===== config.mk =====
export PLATFORM = asap7
export DESIGN_NAME = state_uart_sender
export DESIGN_NICKNAME = d
export VERILOG_FILES = /design/src/rtl/state_frame_pkg.sv /design/src/rtl/uart_tx_byte.sv /design/src/rtl/state_uart_sender.sv
export SDC_FILE = /design/constraint.sdc
export NUM_CORES = 1
export LEC_CHECK = 0
export BUFFER_PORTS_ARGS = -buffer_cell BUFx2_ASAP7_75t_R
export CELL_PAD_IN_SITES_DETAIL_PLACEMENT = 1
export CELL_PAD_IN_SITES_GLOBAL_PLACEMENT = 2
export CORE_MARGIN = 2.5
export CORE_UTILIZATION = 43
export CORNER = TC
export CTS_CLUSTER_SIZE = 25
export DETAILED_ROUTE_END_ITERATION = 8
export PLACE_DENSITY = 0.82
export SYNTH_ARGS = -nofsm -noshare
export SYNTH_HDL_FRONTEND = slang
export SYNTH_SLANG_ARGS = --single-unit

===== constraint.sdc =====
# times in ps, capacitances in fF
create_clock -name clk -period 630 [get_ports clk]
set_input_delay 31.5 -clock clk [delete_from_list [all_inputs] [get_ports clk]]
set_output_delay 31.5 -clock clk [all_outputs]
set_load 2 [all_outputs]

===== src/rtl/state_frame_pkg.sv =====
// state_frame_pkg
//   Constants and FSM encoding shared by the state stream producer
//   (state_giver) and its consumer (state_uart_sender).
//   FRAME_LEN    : bytes per frame, header and footer included
//   FRAME_HEADER : first four bytes of every frame, in wire order
//   FRAME_FOOTER : last four bytes of every frame, in wire order
//   frame_state_e: sender FSM states
package state_frame_pkg;

  localparam int          FRAME_LEN    = 80;
  localparam logic [31:0] FRAME_HEADER = 32'h0A55FACE;
  localparam logic [31:0] FRAME_FOOTER = 32'hA25EFACE;

  typedef enum logic [1:0] {
    ST_HUNT    = 2'd0,
    ST_CAPTURE = 2'd1,
    ST_CHECK   = 2'd2,
    ST_SEND    = 2'd3
  } frame_state_e;

endpackage


===== src/rtl/uart_tx_byte.sv =====
// uart_tx_byte
//   8N1 UART transmitter for one byte at a time, LSB first.
//   clk, rst_n : clock, asynchronous active-low reset
//   data       : byte to send, taken when valid is accepted
//   valid      : byte offered; accepted when idle or when ready is high
//   ready      : high on the last cycle of the stop bit, so the parent can
//                offer the next byte on that same cycle with no idle gap
//   txd        : serial line, idle high, registered
module uart_tx_byte #(
  parameter int CLKS_PER_BIT = 868
) (
  input  logic       clk,
  input  logic       rst_n,
  input  logic [7:0] data,
  input  logic       valid,
  output logic       ready,
  output logic       txd
);

  localparam int            BW        = $clog2(CLKS_PER_BIT);
  localparam logic [BW-1:0] BAUD_LAST = BW'(CLKS_PER_BIT - 1);

  logic          active_q, active_d;
  logic [BW-1:0] baud_q, baud_d;
  logic [3:0]    bit_q, bit_d;     // 0 start, 1..8 data, 9 stop
  logic [7:0]    shift_q, shift_d;
  logic          txd_q, txd_d;
  logic          bit_end, load;

  assign bit_end = active_q && (baud_q == BAUD_LAST);
  assign ready   = bit_end && (bit_q == 4'd9);
  assign load    = valid && (!active_q || ready);
  assign txd     = txd_q;

  always_comb begin
    active_d = active_q;
    baud_d   = baud_q;
    bit_d    = bit_q;
    shift_d  = shift_q;
    txd_d    = txd_q;
    if (load) begin
      active_d = 1'b1;
      baud_d   = '0;
      bit_d    = 4'd0;
      shift_d  = data;
      txd_d    = 1'b0;
    end else if (active_q) begin
      if (bit_end) begin
        baud_d = '0;
        if (bit_q == 4'd9) begin
          active_d = 1'b0;
          txd_d    = 1'b1;
        end else begin
          bit_d = bit_q + 4'd1;
          // leaving bit 8 enters the stop bit; otherwise the next data bit
          // sits at shift_q[0]
          if (bit_q == 4'd8) begin
            txd_d = 1'b1;
          end else begin
            txd_d   = shift_q[0];
            shift_d = {1'b0, shift_q[7:1]};
          end
        end
      end else begin
        baud_d = baud_q + BW'(1);
      end
    end
  end

  always_ff @(posedge clk or negedge rst_n) begin
    if (!rst_n) begin
      active_q <= 1'b0;
      baud_q   <= '0;
      bit_q    <= 4'd0;
      shift_q  <= 8'd0;
      txd_q    <= 1'b1;
    end else begin
      active_q <= active_d;
      baud_q   <= baud_d;
      bit_q    <= bit_d;
      shift_q  <= shift_d;
      txd_q    <= txd_d;
    end
  end

endmodule


===== src/rtl/state_uart_sender.sv =====
// state_uart_sender
//   Hunts the free-running state stream for a frame header, captures one
//   full frame, checks its footer and replays it over an 8N1 UART line.
//   clk, rst_n  : clock (same as the stream), asynchronous active-low reset
//   state_byte  : stream byte, new every cycle, no handshake
//   txd         : UART line, idle high
//   busy        : high from capture start until the last stop bit completes
//   frame_sent  : one-cycle pulse after the last stop bit of a frame
//   frame_err   : one-cycle pulse when a captured frame has a bad footer
//   frame_count : frames sent, wraps at 16 bits
module state_uart_sender #(
  parameter int CLKS_PER_BIT = 868,
  parameter int FRAME_LEN    = state_frame_pkg::FRAME_LEN
) (
  input  logic        clk,
  input  logic        rst_n,
  input  logic [7:0]  state_byte,
  output logic        txd,
  output logic        busy,
  output logic        frame_sent,
  output logic        frame_err,
  output logic [15:0] frame_count
);

  import state_frame_pkg::*;

  localparam logic [6:0] LAST_IDX = 7'(FRAME_LEN - 1);

  frame_state_e state_q, state_d;
  logic [31:0]  win_q, win_d;
  logic [6:0]   idx_q, idx_d;      // capture write index
  logic [6:0]   ptr_q, ptr_d;      // byte currently on the wire
  logic [15:0]  count_q, count_d;
  logic         frame_sent_q, frame_sent_d;
  logic         frame_err_q, frame_err_d;

  logic [7:0]   frame_buf_q [FRAME_LEN];
  logic         hdr_wr, cap_wr;
  logic [6:0]   rd_addr;
  logic         tx_valid, tx_ready;
  logic [7:0]   tx_data;
  logic         footer_ok;

  // The window shifts in every state, so a header that straddles the
  // return to HUNT is still seen whole on HUNT's first cycle.
  assign win_d = {win_q[23:0], state_byte};

  // During CHECK the window holds exactly the last four captured bytes
  // (buf[FRAME_LEN-4..FRAME_LEN-1]), which keeps the buffer to a single
  // read port used only by the transmitter.
  assign footer_ok = (win_q == FRAME_FOOTER);

  assign tx_data = frame_buf_q[rd_addr];

  always_comb begin
    state_d      = state_q;
    idx_d        = idx_q;
    ptr_d        = ptr_q;
    count_d      = count_q;
    frame_sent_d = 1'b0;
    frame_err_d  = 1'b0;
    hdr_wr       = 1'b0;
    cap_wr       = 1'b0;
    tx_valid     = 1'b0;
    rd_addr      = 7'd0;
    unique case (state_q)
      ST_HUNT: begin
        if (win_d == FRAME_HEADER) begin
          hdr_wr  = 1'b1;
          idx_d   = 7'd4;
          state_d = ST_CAPTURE;
        end
      end
      ST_CAPTURE: begin
        cap_wr = 1'b1;
        idx_d  = idx_q + 7'd1;
        if (idx_q == LAST_IDX) state_d = ST_CHECK;
      end
      ST_CHECK: begin
        if (footer_ok) begin
          // first byte is offered here so txd drops on the first SEND cycle
          tx_valid = 1'b1;
          rd_addr  = 7'd0;
          ptr_d    = 7'd0;
          state_d  = ST_SEND;
        end else begin
          frame_err_d = 1'b1;
          state_d     = ST_HUNT;
        end
      end
      ST_SEND: begin
        if (tx_ready) begin
          if (ptr_q == LAST_IDX) begin
            frame_sent_d = 1'b1;
            count_d      = count_q + 16'd1;
            state_d      = ST_HUNT;
          end else begin
            tx_valid = 1'b1;
            rd_addr  = ptr_q + 7'd1;
            ptr_d    = ptr_q + 7'd1;
          end
        end
      end
      default: state_d = ST_HUNT;
    endcase
  end

  always_ff @(posedge clk or negedge rst_n) begin
    if (!rst_n) begin
      state_q      <= ST_HUNT;
      win_q        <= 32'd0;
      idx_q        <= 7'd0;
      ptr_q        <= 7'd0;
      count_q      <= 16'd0;
      frame_sent_q <= 1'b0;
      frame_err_q  <= 1'b0;
    end else begin
      state_q      <= state_d;
      win_q        <= win_d;
      idx_q        <= idx_d;
      ptr_q        <= ptr_d;
      count_q      <= count_d;
      frame_sent_q <= frame_sent_d;
      frame_err_q  <= frame_err_d;
    end
  end

  // Frame store; contents only matter after a capture, so no reset.
  always_ff @(posedge clk) begin
    if (hdr_wr) begin
      for (int k = 0; k < 4; k++) frame_buf_q[k] <= FRAME_HEADER[8*(3-k) +: 8];
    end else if (cap_wr) begin
      frame_buf_q[idx_q] <= state_byte;
    end
  end

  uart_tx_byte #(
    .CLKS_PER_BIT(CLKS_PER_BIT)
  ) u_tx (
    .clk  (clk),
    .rst_n(rst_n),
    .data (tx_data),
    .valid(tx_valid),
    .ready(tx_ready),
    .txd  (txd)
  );

  assign busy        = (state_q != ST_HUNT);
  assign frame_sent  = frame_sent_q;
  assign frame_err   = frame_err_q;
  assign frame_count = count_q;

endmodule


===== asap7_excerpts/config.mk =====
# Some lines of asap7/config.mk
# A value set with ?= is a default, which the design's own settings replace.
export DONT_USE_CELLS          = *x1p*_ASAP7* *xp*_ASAP7*
export DONT_USE_CELLS          += SDF* ICG*
export PLACE_DENSITY ?= 0.60
export MIN_ROUTING_LAYER       ?= M2
export MIN_CLK_ROUTING_LAYER   ?= M4
export MAX_ROUTING_LAYER       ?= M7

===== asap7_excerpts/tech.lef =====
# Some lines of asap7/lef/asap7_tech_1x_201209.lef
LAYER M2
  TYPE ROUTING ;
  DIRECTION HORIZONTAL ;
  WIDTH 0.018 ;
  PITCH 0.045 0.036 ;
END M2
LAYER M3
  TYPE ROUTING ;
  DIRECTION VERTICAL ;
  PITCH 0.036 ;
  WIDTH 0.018 ;
END M3
LAYER M4
  TYPE ROUTING ;
  DIRECTION HORIZONTAL ;
  PITCH 0.048 ;
  WIDTH 0.024 ;
END M4
LAYER M5
  TYPE ROUTING ;
  DIRECTION VERTICAL ;
  PITCH 0.048 ;
  WIDTH 0.024 ;
END M5
LAYER M6
  TYPE ROUTING ;
  DIRECTION HORIZONTAL ;
  PITCH 0.064 ;
  WIDTH 0.032 ;
END M6
LAYER M7
  TYPE ROUTING ;
  DIRECTION VERTICAL ;
  PITCH 0.064 ;
  WIDTH 0.032 ;
  TYPE ROUTING ;
  DIRECTION VERTICAL ;
END M7
# Some lines of asap7/lef/asap7sc7p5t_28_R_1x_220121a.lef
SITE asap7sc7p5t
  CLASS CORE ;
  SIZE 0.054 BY 0.270 ;
END asap7sc7p5t

===== asap7_excerpts/setRC.tcl =====
# Some lines of asap7/setRC.tcl
# kohm/um and fF/um, for estimates until the routed wires are extracted.
set_layer_rc -layer M2 -resistance 4.62311E-02 -capacitance 1.84542E-01
set_layer_rc -layer M3 -resistance 3.63251E-02 -capacitance 1.53955E-01
set_layer_rc -layer M4 -resistance 2.03083E-02 -capacitance 1.89434E-01
set_layer_rc -layer M5 -resistance 1.93005E-02 -capacitance 1.71593E-01
set_layer_rc -layer M6 -resistance 1.18619E-02 -capacitance 1.76146E-01
set_layer_rc -layer M7 -resistance 1.25311E-02 -capacitance 1.47030E-01
set_wire_rc -signal -resistance 3.23151E-02 -capacitance 1.73323E-01
set_wire_rc -clock -resistance 5.13971E-02 -capacitance 1.44549E-01

===== asap7_excerpts/cells.lib =====
/* Parts of the Liberty data used for synthesis and timing (excerpt, values as in the source).
   Cells: for some kinds of gate, the type with the most instances after synthesis (run 1). Some
   cells of the worst setup path after layout (run 1) are included. Some of that path's arcs have
   their delay table, in full. The other tables are samples, cut to their first index points. All
   files have the units and conditions of the first. Other cells, attributes and tables are omitted.
   */
/* asap7/lib/NLDM/asap7sc7p5t_AO_RVT_TT_nldm_211120.lib.gz */
library (asap7sc7p5t_AO_RVT_TT_nldm_211120) {
  delay_model : table_lookup;
  capacitive_load_unit (1,ff);
  leakage_power_unit : "1pW";
  time_unit : "1ps";
  voltage_unit : "1V";
  nom_temperature : 25;
  nom_voltage : 0.7;
  operating_conditions (PVT_0P7V_25C) {
    process : 1;
    temperature : 25;
    voltage : 0.7;
  }
  cell (AO21x1_ASAP7_75t_R) {
    area : 0.08748;
    leakage_power () {
      value : 121.333;
    }
    pin (Y) {
      direction : output;
      function : "(A1 * A2) + (B)";
    }
    pin (A1) {
      direction : input;
      capacitance : 0.556025;
    }
    pin (A2) {
      direction : input;
      capacitance : 0.57002;
    }
    pin (B) {
      direction : input;
      capacitance : 0.570737;
    }
  }
}
/* asap7/lib/NLDM/asap7sc7p5t_INVBUF_RVT_TT_nldm_220122.lib.gz */
library (asap7sc7p5t_INVBUF_RVT_TT_nldm_211120) {
  lu_table_template (delay_template_7x7_x1) {
    variable_1 : input_net_transition;
    variable_2 : total_output_net_capacitance;
  }
  cell (BUFx10_ASAP7_75t_R) {
    area : 0.20412;
    pin (Y) {
      direction : output;
      function : "A";
      timing () {
        related_pin : "A";
        timing_sense : positive_unate;
        timing_type : combinational;
        cell_rise (delay_template_7x7_x1) {
          index_1 ("5, 10, 20, 40, 80, 160, 320");
          index_2 ("5.76, 11.52, 23.04, 46.08, 92.16, 184.32, 368.64");
          values ( \
            "19.7543, 22.9101, 28.3216, 38.2094, 57.3799, 95.3904, 171.286", \
            "21.4268, 24.5801, 29.9864, 39.885, 59.0502, 97.078, 172.979", \
            "24.9886, 28.1147, 33.5254, 43.3769, 62.5371, 100.559, 176.467", \
            "31.2305, 34.4001, 39.7424, 49.6565, 68.8049, 106.845, 182.744", \
            "39.9578, 43.2775, 48.8141, 58.7507, 77.9199, 115.952, 191.761", \
            "51.815, 55.4452, 61.2113, 71.3263, 90.4453, 128.637, 204.205", \
            "66.8494, 71.0219, 77.3301, 87.8187, 106.78, 144.551, 220.366" \
          );
        }
      }
    }
    pin (A) {
      direction : input;
      capacitance : 1.20694;
    }
  }
}
/* asap7/lib/NLDM/asap7sc7p5t_OA_RVT_TT_nldm_211120.lib.gz */
library (asap7sc7p5t_OA_RVT_TT_nldm_211120) {
  cell (OA21x2_ASAP7_75t_R) {
    area : 0.10206;
    leakage_power () {
      value : 177.822;
    }
    pin (Y) {
      direction : output;
      function : "(A1 * B) + (A2 * B)";
    }
    pin (A1) {
      direction : input;
      capacitance : 0.554684;
    }
    pin (A2) {
      direction : input;
      capacitance : 0.584891;
    }
    pin (B) {
      direction : input;
      capacitance : 0.572654;
    }
  }
}
/* asap7/lib/NLDM/asap7sc7p5t_SEQ_RVT_TT_nldm_220123.lib */
library (asap7sc7p5t_SEQ_RVT_TT_nldm_220123) {
  power_lut_template (passive_power_template_7x1) {
    variable_1 : input_transition_time;
  }
  cell (DFFHQNx1_ASAP7_75t_R) {
    area : 0.2916;
    leakage_power () {
      value : 229.737;
    }
    pin (QN) {
      direction : output;
      function : "IQN";
    }
    pin (CLK) {
      direction : input;
      capacitance : 0.474736;
      internal_power () {
        when : "(!D * !QN)";
        fall_power (passive_power_template_7x1) {
          index_1 ("5, 10");
          values ( \
            "0.573837, 0.570405" \
          );
        }
      }
    }
    pin (D) {
      direction : input;
      capacitance : 0.558822;
    }
    ff (IQN,IQNN) {
      clocked_on : "CLK";
      next_state : "!D";
    }
  }
}
/* asap7/lib/NLDM/asap7sc7p5t_SIMPLE_RVT_TT_nldm_211120.lib.gz */
library (asap7sc7p5t_SIMPLE_RVT_TT_nldm_211120) {
  lu_table_template (delay_template_7x7_x1) {
    variable_1 : input_net_transition;
    variable_2 : total_output_net_capacitance;
  }
  cell (NAND2x1_ASAP7_75t_R) {
    area : 0.08748;
    leakage_power () {
      value : 91.2355;
    }
    pin (Y) {
      direction : output;
      function : "(!A) + (!B)";
    }
    pin (A) {
      direction : input;
      capacitance : 0.990183;
    }
    pin (B) {
      direction : input;
      capacitance : 0.990331;
    }
  }
  cell (NOR3x1_ASAP7_75t_R) {
    area : 0.16038;
    pin (Y) {
      direction : output;
      function : "(!A * !B * !C)";
      timing () {
        related_pin : "B";
        timing_sense : negative_unate;
        timing_type : combinational;
        cell_rise (delay_template_7x7_x1) {
          index_1 ("5, 10, 20, 40, 80, 160, 320");
          index_2 ("0.72, 1.44, 2.88, 5.76, 11.52, 23.04, 46.08");
          values ( \
            "11.2875, 14.1838, 19.8999, 31.2576, 53.916, 99.1976, 189.762", \
            "12.7864, 15.692, 21.4323, 32.8065, 55.4694, 100.753, 191.328", \
            "15.1788, 18.3247, 24.1091, 35.5244, 58.1951, 103.515, 194.078", \
            "18.3293, 22.1281, 28.8839, 40.5982, 63.3694, 108.602, 199.32", \
            "22.2598, 27.163, 35.6285, 49.553, 73.7413, 118.898, 209.783", \
            "26.1314, 32.9944, 44.3119, 62.0796, 91.0274, 139.743, 230.432", \
            "29.1191, 38.4507, 53.9972, 78.1435, 115.479, 173.713, 270.983" \
          );
        }
      }
    }
    pin (A) {
      direction : input;
      capacitance : 1.31584;
    }
    pin (B) {
      direction : input;
      capacitance : 1.27821;
    }
    pin (C) {
      direction : input;
      capacitance : 1.2352;
    }
  }
}

Word level (Yosys, flattened, before mapping) --
Memory sizes are Yosys's and may differ from the RTL's. Index checks and enable logic that the tools add are counted.
Storage, ports and cells: memories kept 1, input bits 10, register bits 90, memory bits (writable) 640
Memory list:
- frame_buf_q | words 80, bits a word 8, rd ports 1, clocked after memory_dff 0, write ports 4, RTL line state_uart_sender.sv:37 | logic [7:0] frame_buf_q [FRAME_LEN];
Cells by class: muxes and demuxes 56, equal/unequal tests 18, add/sub/neg operators 5, reduce and logical (&&, ||, !) cells 19
Operators by type and width (number):
- 7-bit 2-to-1 mux | 8
- 8-bit 2-to-1 mux | 6
- 32-bit by 28-bit equality test with 1-bit output, second input constant | 1
- 32-bit equality test, second input constant | 1
- 10-bit 2-to-1 mux | 3
- 7-bit case mux with 2 select lines | 2
- 1-bit 2-to-1 mux | 26
- 16-bit by 1-bit adder with 16-bit output, second input constant | 1
- 4-bit 2-to-1 mux | 4
- 7-bit by 1-bit adder with 7-bit output, second input constant | 2
- 7-bit equality test, second input constant | 2
- 4-bit AND reduction | 3
- 10-bit by 1-bit adder with 10-bit output, second input constant | 1
- 10-bit equality test, second input constant | 1
- 2-bit 2-to-1 mux | 5
- 2-bit != test, second input constant | 5
- 2-bit nonzero test | 5
- 4-bit equality test, second input constant | 2
- 2-bit case mux with 4 select lines | 1
- 8-bit OR reduction | 1
- 2-bit by 1-bit != test with 1-bit output, second input constant | 3
- 3-bit AND reduction | 2
- 4-bit by 1-bit adder with 4-bit output, second input constant | 1
- 2-bit equality test, second input constant | 2
- other kinds (7) | 10

Longest topological paths before layout --
Gate-level depths: netlist (run 1).
depth after elaboration 8, gate-level depth with buffers 13, gate-level depth less buffers 9

Modules after synthesis --
Synthesis (run 1) repeated with hierarchy kept, for this count alone.
Unflattened totals: cells, all modules 3816, area, all modules 515.855 um^2
By module, submodules not included:
- state_uart_sender | area an instance 497.032 um^2, times used 1, cells each 3690, seq. area each 211.643 um^2
- uart_tx_byte | area an instance 18.823 um^2, times used 1, cells each 126, seq. area each 9.098 um^2

Worst setup path after synthesis (run 1) --
Ideal clock, no wire load.
path type register to register, start point register u_tx.baud_q[0], end point register count_q[15], in the netlist frame_count[15], cell stages (with the launch flop) 12, data required time 602.2 ps, clock period less this slack 502.3 ps, slack 127.7 ps, arrival 474.5 ps, cells stage by stage DFFASRHQNx1 > BUFx3 > OR4x1 > OR3x1 > BUFx3 > OR4x1 > OR5x1 > OR4x1 > OR4x1 > OR4x1 > NOR2x1 > XNOR2x1
Between the ends: cells in the longest elaborated chain, start to end 4
Ends and longest elaborated chain:
- start, declared | RTL line uart_tx_byte.sv:24 | logic [BW-1:0] baud_q, baud_d;
- start signal, assigned | RTL line uart_tx_byte.sv:79 | baud_q <= baud_d;
- 10-bit equality test | RTL line uart_tx_byte.sv:30 | assign bit_end = active_q && (baud_q == BAUD_LAST);
- 1-bit logical AND | RTL line uart_tx_byte.sv:30
- 1-bit logical AND | RTL line uart_tx_byte.sv:31 | assign ready = bit_end && (bit_q == 4'd9);
- 3-bit AND reduction (no source line)
- end signal, assigned | RTL line state_uart_sender.sv:122 | count_q <= count_d;
- end, declared | RTL line state_uart_sender.sv:33 | logic [15:0] count_q, count_d;
Every way passes these cells. A chain may end at the register's enable or synchronous reset.

Worst setup path in the final report (run 1) --
start point register u_tx.baud_q[0], end point register u_tx.shift_q[3]
Between the ends: cells in the longest elaborated chain, start to end 8, elaborated cells between the ends (all ways) 16, classes of those cells eq/ne: 3; mux: 5; reduce/logical: 7; memory: 1
Ends and longest elaborated chain:
- 10-bit equality test (*) | RTL line uart_tx_byte.sv:30
- 1-bit logical AND (*) | RTL line uart_tx_byte.sv:30
- branches (longest 6 deep; another with memory 80 x 8 bit)
- end signal, assigned | RTL line uart_tx_byte.sv:81 | shift_q <= shift_d;
- end, declared | RTL line uart_tx_byte.sv:26 | logic [7:0] shift_q, shift_d;
Mark *: on every way between the ends.

Use of the excerpt's cells after synthesis (run 1) --
Instances and area:
- DFFHQNx1 | number 640, area of all instances 186.624 um^2
- AO21x1 | number 504, area of all instances 44.090 um^2
- NAND2x1 | number 422, area of all instances 36.917 um^2
- OA21x2 | number 405, area of all instances 41.334 um^2
- NOR3x1 | number 3, area of all instances 0.481 um^2
- other types (33) | number 1735, area of all instances 185.545 um^2
- total | number 3709, area of all instances 494.991 um^2

Cell delays on the worst setup path of the routed design (run 1) --
Loads are pin plus wire capacitance. Wire resistance can move a delay away from a plain table lookup.
Start of the path: path type register to register, launch clock arrival 99.3 ps
Arc by arc:
- DFFASRHQNx1 | arc CLK->QN, transitions rise->fall, wire delay to the input 0.0 ps, slew at the input 17.0 ps, fanout 7, output load 5.95 fF, arc delay 85.2 ps, arrival at the output 184.5 ps
- OR4x1 | arc D->Y, transitions fall->fall, wire delay to the input 0.7 ps, slew at the input 59.2 ps, fanout 2, output load 2.10 fF, arc delay 52.4 ps, arrival at the output 237.6 ps
- NOR3x1 | arc B->Y, transitions fall->rise, wire delay to the input 0.2 ps, slew at the input 24.8 ps, fanout 4, output load 4.71 fF, arc delay 32.2 ps, arrival at the output 270.0 ps
- BUFx10 | arc A->Y, transitions rise->rise, wire delay to the input 0.8 ps, slew at the input 64.0 ps, fanout 58, output load 45.14 fF, arc delay 48.1 ps, arrival at the output 318.9 ps
- AND5x1 | arc C->Y, transitions rise->rise, wire delay to the input 11.1 ps, slew at the input 64.0 ps, fanout 18, output load 16.76 fF, arc delay 111.4 ps, arrival at the output 441.3 ps
- AO221x1 | arc B1->Y, transitions rise->rise, wire delay to the input 5.1 ps, slew at the input 164.1 ps, fanout 2, output load 2.26 fF, arc delay 59.8 ps, arrival at the output 506.2 ps
- OA21x2 | arc A2->Y, transitions rise->rise, wire delay to the input 0.6 ps, slew at the input 29.6 ps, fanout 1, output load 0.64 fF, arc delay 25.6 ps, arrival at the output 532.3 ps
- AO32x1 | arc A1->Y, transitions rise->rise, wire delay to the input 0.1 ps, slew at the input 11.3 ps, fanout 1, output load 2.27 fF, arc delay 31.4 ps, arrival at the output 563.8 ps
- AO33x2 | arc A3->Y, transitions rise->rise, wire delay to the input 0.6 ps, slew at the input 30.0 ps, fanout 1, output load 3.75 fF, arc delay 41.8 ps, arrival at the output 606.2 ps
- OAI22x1 | arc A2->Y, transitions rise->fall, wire delay to the input 1.6 ps, slew at the input 27.9 ps, fanout 1, output load 0.72 fF, arc delay 14.7 ps, arrival at the output 622.5 ps
- AO21x1 | arc A1->Y, transitions fall->fall, wire delay to the input 0.1 ps, slew at the input 27.3 ps, fanout 1, output load 0.84 fF, arc delay 26.9 ps, arrival at the output 649.5 ps
At the end point: arrival 649.6 ps, data required time 718.2 ps, slack 68.6 ps

==> results_dict.tcl, run 1 <==
set metrics [dict create \
    core-area_um2 1130 \
    irDropWorstVdd_mv 2.96 \
    start_util 0.437 \
    critPathMaxStageDelay_ps 111 \
    n_antenna_cell 0 \
    drc 0 \
    whs_ps 6.42 \
    grt_max_degree 83 \
    wl_per_cell_um 3.21 \
    yosysWarnings 1 \
    first_pass_iters 6 \
    yosysUniqueCellTypes 38 \
    cp.arrival_ps 650 \
    grt-ovfl-total 0 \
    track_usage 0.0962 \
    fin_tns_setup_ps 0 \
    routed_wl_um 12700 \
    avgSynthCellArea_um2 0.133 \
    pre_cts_ws_ps 83.1 \
    wl_m3_um 6050 \
    period_share 0.891 \
    port_buffers 29 \
    cts_tree "done" \
    row_count 124 \
    viasPerCell 8.64 \
    ios 30 \
    placedCellCount 3867 \
    slew_violations 0 \
    setup_viol 0 \
    place_area_um2 492 \
    total_power_mw 2.58 \
    path_max_fanout 58 \
    hpwl_um 8360 \
    ant_nets 0 \
    p_leak_nw 456 \
    ys_seq_area_frac 0.446 \
    finalHoldViolCount 0 \
    slew_headroom 0.248 \
    finalCoreUtilization 0.452 \
    tightestPinTransition_ps 241 \
    required_ps 718 \
    crit_slowest_cell "AND5x1" \
    end_kind "flop" \
    setup_slack_ps 68.6 \
    synthArstFlopShare 0.123 \
    cts_setup_buffers 0 \
    die_h_um 38.9 \
    path_cells "OR4x1 > NOR3x1 > BUFx10 > AND5x1 > AO221x1 > OA21x2 > AO32x1 > AO33x2 > OAI22x1 > AO21x1" \
    gp_congestion 0.596 \
    cts_sinks 730 \
    synth_seq_cells 730 \
    die_area_um2 1520 \
    die_w_um 38.9 \
    vias 34200 \
    final_cell_area_um2 512 \
    nNetsFinal 3628 \
    rsz0062_at_grt "no" \
    clock-root-buffer "BUFx8" \
    cts_buffers 41 \
    max_freq_mhz 1780 \
    outcome "finished clean" \
    insertion_delay_ps 101 \
    grt_pass1_wl_um 18400 \
    synth_top_area_frac 0.377 \
    yosys-top-cells-area "DFFHQNx1 38%, AO21x1 8.9%, OA21x2 8.4%, NAND2x1 7.5%, DFFASRHQNx1 6.9%" \
    worstSetupPathType "reg -> reg" \
    hold_path_class "in -> reg" \
    h-tree-depth 2 \
    synth_cells 3709 \
    period_needed_ps 561 \
    ys.flop_type "DFFHQNx1" \
    instances_no_fill 3958 \
    yosysTopAreaCell "DFFHQNx1" \
    start_kind "flop" \
    cap_viol_max_count 0 \
    drive_gt1_frac 0.247 \
    syn_area_um2 495 \
    route.layer.m2.wl_um 5400 \
    clockBufferDepth 3 \
    grt_pass1_vias 29700 \
    first_iter_violations 799 \
    cts.clk_slew.worst_paths_ps 17 \
    m4_length_um 1050 \
    power_density_nw_per_um2 5040 \
    area_growth_pct 3.40 \
    fin_skew_ps 10.6 \
]
[cells in the final DEF, fill, tap and decap left out, types with 7 or more instances in the layout]
master | Yosys | layout
BUFx10 | 0 | 11
OR2x2 | 29 | 29
BUFx2 | 333 | 51
TIEHIx1 | 1 | 90
OAI21x1 | 20 | 20
AND3x1 | 96 | 96
OA22x2 | 23 | 23
NAND2x1 | 422 | 422
AO221x1 | 77 | 77
BUFx3 | 2 | 54
AO33x2 | 7 | 7
OR3x1 | 99 | 99
NOR2x1 | 299 | 299
DFFASRHQNx1 | 90 | 90
AOI21x1 | 25 | 25
AO21x1 | 504 | 504
AO22x1 | 30 | 30
INVx1 | 153 | 152
OA31x2 | 7 | 7
AND2x2 | 153 | 153
OA211x2 | 60 | 60
AND5x1 | 44 | 44
OR5x1 | 16 | 16
BUFx6f | 0 | 10
XNOR2x2 | 19 | 19
OA21x2 | 405 | 405
DFFHQNx1 | 640 | 640
OAI22x1 | 7 | 7
AND4x1 | 32 | 32
AO32x1 | 35 | 35
OR4x1 | 58 | 58
BUFx16f | 0 | 36
[repair_timing]
action / in CTS / in global routing
hold buffers: 18 / 1
gates resized for setup: 0 / 0
hold endpoints to repair: 52 / 1
[power breakdown]
group | switching, mW | internal (mW) | leakage, nW
combinational | 0.0629 | 0.0649 | 269
sequential | 0.0302 | 1.32 | 159
clock | 0.495 | 0.607 | 28.6
total | 0.588 | 1.99 | 456
[critical path, delay by kind of cell (launching register included)]
| kind | cells | cell delay (ps) |
|---|---|---|
| AO/OA/AOI/OAI | 6 | 200 |
| AND/OR/NAND/NOR | 3 | 196 |
| flip-flops | 1 | 85 |
| buffers and inverters | 1 | 48 |
[cell usage after synthesis, types with 3 or more instances]
master         n
BUFx2        333
OR3x1         99
INVx1        153
OA21x2       405
AOI211x1       3
DFFASRHQNx1   90
AND2x2       153
XNOR2x2       19
DFFHQNx1     640
AND5x1        44
OAI21x1       20
AO33x2         7
AO221x1       77
NOR3x1         3
NOR2x1       299
OA211x2       60
AO21x1       504
OR5x1         16
OA31x2         7
AND4x1        32
OR4x1         58
AO32x1        35
NAND2x1      422
OR2x2         29
AO22x1        30
AND3x1        96
OAI22x1        7
NAND3x1        3
OA22x2        23
OA222x2        6
AOI21x1       25
[final timing paths]
| path | startpoint | end | slack, ps | cells past startpoint |
|---|---|---|---|---|
| max in group asynchronous | rst_n | u_tx.shift_q[1]$_DFFE_PN0P_ | 534 | 5 |
| min in group asynchronous | rst_n | win_q[4]$_DFF_PN0_ | 18 | 6 |
| setup reg to reg | u_tx.baud_q[0]$_DFFE_PN0P_ | u_tx.shift_q[3]$_DFFE_PN0P_ | 69 | 10 |
| hold reg to reg | win_q[23]$_DFF_PN0_ | win_q[31]$_DFF_PN0_ | 43 | 1 |
| setup / recovery | u_tx.baud_q[0]$_DFFE_PN0P_ | u_tx.shift_q[3]$_DFFE_PN0P_ | 69 | 10 |
| hold / removal | state_byte[6] | frame_buf_q[17][6]$_DFFE_PP_ | 6 | 2 |
[kinds of logic after synthesis]
logic type,synth area share
other cells,0.0000884
simple gates,0.229
compound gates,0.255
xor+xnor,0.00716
buf+inv,0.0629
flops,0.446
[state kept, by name (all words and copies together), names as in the netlist]
| register | count |
|---|---|
| u_tx.baud_q | 10 |
| frame_sent | 1 |
| u_tx.txd | 1 |
| frame_buf_q | 640 |
| u_tx.bit_q | 4 |
| u_tx.active_q | 1 |
| frame_count | 16 |
| state_q | 2 |
| ptr_q | 7 |
| idx_q | 7 |
| u_tx.shift_q | 8 |
| win_q | 32 |
| frame_err | 1 |
[routing by layer]
metal	vias up	global-route usage
M1	12600	-
M2	19900	0.242
M3	1651	0.193
M4	114	0.0196
M5	4	0.0110
M6	2	0
M7	-	0
[layout make-up]
class	count	area, µm²
timing repair buffer	112	9.81
clock inverter	5	0.437
tie	90	3.94
multi-input combinational	2490	243
inverter	153	6.71
tap	311	9.07
clock buffer	67	18.1
fill	6813	622
sequential	730	221
Power figures use the tool's default switching activity.
==> run 2: changes to the inputs <==
--- a/config.mk
+++ b/config.mk
@@ -5,15 +5,16 @@
 export SDC_FILE = /design/constraint.sdc
 export NUM_CORES = 1
 export LEC_CHECK = 0
+export ABC_AREA = 1
 export BUFFER_PORTS_ARGS = -buffer_cell BUFx2_ASAP7_75t_R
 export CELL_PAD_IN_SITES_DETAIL_PLACEMENT = 1
 export CELL_PAD_IN_SITES_GLOBAL_PLACEMENT = 2
-export CORE_MARGIN = 2.5
+export CORE_MARGIN = 3
 export CORE_UTILIZATION = 43
 export CORNER = TC
 export CTS_CLUSTER_SIZE = 25
 export DETAILED_ROUTE_END_ITERATION = 8
-export PLACE_DENSITY = 0.82
+export PLACE_DENSITY = 0.83
 export SYNTH_ARGS = -nofsm -noshare
 export SYNTH_HDL_FRONTEND = slang
 export SYNTH_SLANG_ARGS = --single-unit
==> results_dict.tcl, run 2 <==
set metrics [dict create \
    required_ps 713 \
    period_needed_ps 561 \
    grtUsagem3 0.184 \
    cts_tree "done" \
    synth.most_common_cell "AO21x1" \
    total_power_mw 2.50 \
    cp.arrival_ps 644 \
    regToRegStartpoint "state_q[0]$_DFFE_PN0P_" \
    gp_congestion 0.583 \
    grt_pass1_wl_um 19000 \
    cts_sinks 730 \
    start_kind "flop" \
    tightestPinTransition_ps 242 \
    reg2reg_to "u_tx.shift_q[1]$_DFFE_PN0P_" \
    cts_resized 0 \
    power_density_nw_per_um2 4650 \
    busiest_layer "M2" \
    vias 34900 \
    startpoint "state_q[0]$_DFFE_PN0P_" \
    ys_top_cells_by_count "738 x AO21x1, 640 x DFFHQNx1, 440 x NOR2x1" \
    fill_cells 7535 \
    routed_wl_um 13000 \
    path_max_fanout 48 \
    period_share 0.891 \
    slew_violations 0 \
    grt-ovfl-total 0 \
    slew_headroom 0.244 \
    ys_seq_area_frac 0.424 \
    use_m2 0.229 \
    ys.flop_type "DFFHQNx1" \
    hold_path_class "in -> reg" \
    r2r_slack_ps 69 \
    row_count 128 \
    synthArstFlopShare 0.123 \
    die_w_um 40.8 \
    final_common_cell "AO21x1" \
    synth_cells 4043 \
    clock-root-buffer "BUFx8" \
    yosysTopAreaCell "DFFHQNx1" \
    worst-r2r-cell-count 13 \
    wl_per_cell_um 2.99 \
    cap_viol_max_count 0 \
    track_usage 0.0909 \
    core-area_um2 1200 \
    viasPerCell 8.06 \
    hpwl_um 8240 \
    max_freq_mhz 1780 \
    grt_max_degree 78 \
    final_cell_mix "738 x AO21x1, 640 x DFFHQNx1, 440 x NOR2x1" \
    ios 30 \
    outcome "finished clean" \
    worstSetupEndpoint "u_tx.shift_q[1]$_DFFE_PN0P_" \
    start_util 0.433 \
    largest_register_ffs 640 \
    regMostFlops "frame_buf_q" \
    worstSetupPathType "reg -> reg" \
    p_leak_nw 513 \
    n_antenna_cell 0 \
    finalHoldViolCount 0 \
    clockBufferDepth 3 \
    ant_nets 0 \
    fin_skew_ps 13.0 \
    insertion_delay_ps 106 \
    die_area_um2 1660 \
    die_h_um 40.8 \
    synth_seq_cells 730 \
    synth_top_area_frac 0.358 \
    first_pass_iters 4 \
    port_buffers 29 \
    fin_tns_setup_ps 0 \
    syn_area_um2 521 \
    area_growth_pct 3.08 \
    nNetsFinal 3990 \
    hp-start "state_byte[3]" \
    cts_buffers 42 \
    rsz0062_at_grt "no" \
    cts.clk_slew.worst_paths_ps 17 \
    yosysUniqueCellTypes 43 \
    grt_pass1_vias 30700 \
    yosysWarnings 1 \
    end_kind "flop" \
    first_iter_violations 591 \
    grt_util_m4 0.0164 \
    irDropWorstVdd_mv 2.36 \
    avgSynthCellArea_um2 0.129 \
    setup_viol 0 \
    drive_gt1_frac 0.159 \
    yosys-top-cells-area "DFFHQNx1 36%, AO21x1 12%, NOR2x1 7.4%, NAND2x1 7.0%, DFFASRHQNx1 6.6%" \
    drc 0 \
    h-tree-depth 2 \
]
-- run 2: worst min-delay path by stage --
stage	end	slack [ps]	cells after the start
after floorplan	u_tx.txd$_DFFE_PN1P_	5	0
after global placement	win_q[2]$_DFF_PN0_	46	1
after detailed placement	win_q[2]$_DFF_PN0_	46	1
after CTS	frame_buf_q[2][4]$_SDFFCE_PN1P_	2	4
after global routing	win_q[4]$_DFF_PN0_	3	4
final	win_q[3]$_DFF_PN0_	8	3
-- run 2: kinds of logic after synthesis --
family	share of synthesized area
AOI/OAI and AO/OA	0.302
and+or+nand+nor	0.188
DFF	0.424
buffers and inverters	0.0803
other	0.0000840
xor gates and xnor gates	0.00647
-- run 2: critical path, stage by stage (launching register included) --
cell and delay (ps):
DFFASRHQNx1 78, NOR2x2 37, NAND2x1 36, NOR2x2 58, INVx4 64, BUFx6f 54, AO21x1 40, AO21x1 22
AND2x2 20, AOI21x1 13, AOI21x1 15, AOI21x1 25, OAI21x1 19, AOI21x1 14
-- run 2: through the flow --
stage / std cells / instance area, µm² / utilization / worst slack, ps / hold slack (ps)
finish: 4332 / 537 / 0.447 / 68.8 / 7.63
floorplan: 4132 / 525 / - / 222 / 4.83
global route: 4332 / 537 / 0.447 / 57.3 / 3.28
global placement: 4235 / 517 / 0.430 / 91.2 / 46.5
CTS: 4330 / 537 / 0.447 / 90.4 / 1.55
detailed placement: 4235 / 517 / 0.430 / 94.7 / 46.3
-- run 2: power breakdown --
group | internal, mW | switching (mW)
clock | 0.567 | 0.508
combinational | 0.0279 | 0.0672
sequential | 1.32 | 0.00864
-- run 2: area by class of cell --
type / count / area, µm² / share of cell area
inverters: 343 / 15.3 / 0.0286
well taps: 321 / 9.36 / 0.0174
flip-flops and latches: 730 / 221 / 0.411
repair buffers: 118 / 11.0 / 0.0205
tie cells: 90 / 3.94 / 0.00733
clock inverters: 10 / 1.47 / 0.00274
multi-input cells: 2655 / 258 / 0.481
clock buffers: 65 / 16.8 / 0.0313
-- run 2: routing by layer --
layer	routed length (µm)	share of wire
M6	2	0.00015
M4	980	0.076
M2	5580	0.43
M5	177	0.014
M7	0	0
M3	6210	0.48
-- run 2: timing repair --
action	CTS	global route
endpoints found under the setup margin	0	0
setup buffers	0	0
hold buffers	20	2
hold endpoints to repair	65	2
==> run 3: changes to the inputs <==
--- a/config.mk
+++ b/config.mk
@@ -6,7 +6,6 @@
 export NUM_CORES = 1
 export LEC_CHECK = 0
 export ABC_AREA = 1
-export BUFFER_PORTS_ARGS = -buffer_cell BUFx2_ASAP7_75t_R
 export CELL_PAD_IN_SITES_DETAIL_PLACEMENT = 1
 export CELL_PAD_IN_SITES_GLOBAL_PLACEMENT = 2
 export CORE_MARGIN = 3
@@ -14,6 +13,7 @@
 export CORNER = TC
 export CTS_CLUSTER_SIZE = 25
 export DETAILED_ROUTE_END_ITERATION = 8
+export DONT_BUFFER_PORTS = 1
 export PLACE_DENSITY = 0.83
 export SYNTH_ARGS = -nofsm -noshare
 export SYNTH_HDL_FRONTEND = slang
==> results_dict.tcl, run 3 (same netlist as run 2, synthesis figures left out) <==
set metrics [dict create \
    track_usage 0.0925 \
    wl_per_cell_um 3.07 \
    irDropWorstVdd_mv 2.03 \
    viasPerCell 8.15 \
    core-area_um2 1200 \
    drc 0 \
    start_kind "flop" \
    cp.arrival_ps 657 \
    total_power_mw 2.45 \
    wl_m3_um 6320 \
    period_share 0.921 \
    largest_register_ffs 640 \
    h-tree-depth 2 \
    cts_buffers 42 \
    worstSetupPathType "reg -> reg" \
    clock-root-buffer "BUFx8" \
    end_kind "flop" \
    hold_path_class "in -> reg" \
    final_common_cell "AO21x1" \
    clockBufferDepth 3 \
    row_count 128 \
    critPathMostFrequentCell "AOI21x1" \
    setup_viol 0 \
    start_util 0.433 \
    crit_slowest_cell "DFFASRHQNx1" \
    final_cell_area_um2 534 \
    fin_skew_ps 11.1 \
    die_h_um 40.8 \
    instances_no_fill 4303 \
    outcome "finished clean" \
    routed_wl_um 13200 \
    tightestPinTransition_ps 215 \
    slew_headroom 0.328 \
    setup_slack_ps 49.7 \
    grt-ovfl-total 0 \
    place_area_um2 513 \
    insertion_delay_ps 103 \
    cts_sinks 730 \
    ant_nets 0 \
    pre_cts_ws_ps 97.3 \
    regMostFlops "frame_buf_q" \
    port_buffers 0 \
    grt_max_degree 75 \
    fin_tns_setup_ps 0 \
    first_pass_iters 4 \
    gp_congestion 0.574 \
    finalHoldViolCount 0 \
    critPathMaxStageDelay_ps 78 \
    die_area_um2 1660 \
    m4_length_um 1200 \
    whs_ps 6.28 \
    finalCoreUtilization 0.444 \
    period_needed_ps 580 \
    ios 30 \
    drive_gt1_frac 0.152 \
    final_cell_mix "738 x AO21x1, 640 x DFFHQNx1, 440 x NOR2x1" \
    p_leak_nw 508 \
    slew_violations 0 \
    crit_buf_inv 1 \
    rsz0062_at_grt "no" \
    hpwl_um 8100 \
    path_cells "NOR2x2 > AND2x4 > NAND2x2 > BUFx10 > AO21x1 > AOI21x1 > OAI21x1 > AOI21x1 > OAI21x1 > AOI21x1 > OAI21x1 > AOI21x1" \
    n_antenna_cell 0 \
    max_freq_mhz 1720 \
    placedCellCount 4190 \
    path_delay_family "compound AO/OA/AOI/OAI gates" \
    cts_tree "done" \
    area_growth_pct 2.54 \
    die_w_um 40.8 \
    route.layer.m2.wl_um 5500 \
    power_density_nw_per_um2 4580 \
    first_iter_violations 551 \
    grt_pass1_vias 31100 \
    grt_pass1_wl_um 19300 \
    nNetsFinal 3961 \
    cap_viol_max_count 0 \
    required_ps 706 \
    cts.clk_slew.worst_paths_ps 20 \
    vias 35100 \
    path_max_fanout 67 \
    cts_setup_buffers 0 \
]
-- run 3: cell count changes in the layout (fill, tap and decap cells not counted), sizes merged --
cell and delta:
INV -2, CKINVDC -1, BUF -26
-- run 3: worst reg2reg max path: cells and delay by family (launching register included) --
family	cells	stage delay (ps)
flip-flops	1	78
buffers and inverters	1	51
AND/OR/NAND/NOR	3	164
AO/OA/AOI/OAI	8	262
-- run 3: routing by layer --
layer  part of all wire  up-vias  GRT usage
M7                    0        -          0
M6                    0        0          0
M5                0.013        0    0.00950
M4                0.091      135     0.0218
M3                 0.48     1555      0.188
M2                 0.42    20300      0.228
M1                    -    13000          -
-- run 3: worst paths after layout --
kind | slack (ps) | to | cells after the start | start
max reg2reg | 50 | u_tx.shift_q[6]$_DFFE_PN0P_ | 12 | state_q[0]$_DFFE_PN0P_
min reg2reg | 50 | win_q[24]$_DFF_PN0_ | 1 | win_q[16]$_DFF_PN0_
max in group asynchronous | 516 | win_q[1]$_DFF_PN0_ | 7 | rst_n
max | 50 | u_tx.shift_q[6]$_DFFE_PN0P_ | 12 | state_q[0]$_DFFE_PN0P_
min in group asynchronous | 16 | win_q[26]$_DFF_PN0_ | 6 | rst_n
min | 6 | frame_buf_q[27][1]$_DFFE_PP_ | 3 | state_byte[1]
-- run 3: cell type report --
| class | instances | area [µm²] |
|---|---|---|
| flip-flops and latches | 730 | 221 |
| clock buffers | 68 | 16.1 |
| repair buffers | 89 | 9.59 |
| tie cells | 90 | 3.94 |
| inverters | 343 | 15.3 |
| clock inverters | 7 | 0.831 |
| multi-input cells | 2655 | 258 |
| well taps | 321 | 9.36 |
| fillers | 7457 | 668 |
-- run 3: report_power, final --
part	switching, mW	total, mW	internal (mW)
clock network	0.493	1.02	0.528
logic	0.0680	0.0974	0.0291
registers	0.00866	1.33	1.32
-- run 3: what timing repair did --
item / 4_1_cts / 5_1_grt
endpoints found under the hold margin: 525 / 0
hold buffers: 38 / 0
endpoints found under the setup margin: 0 / 0
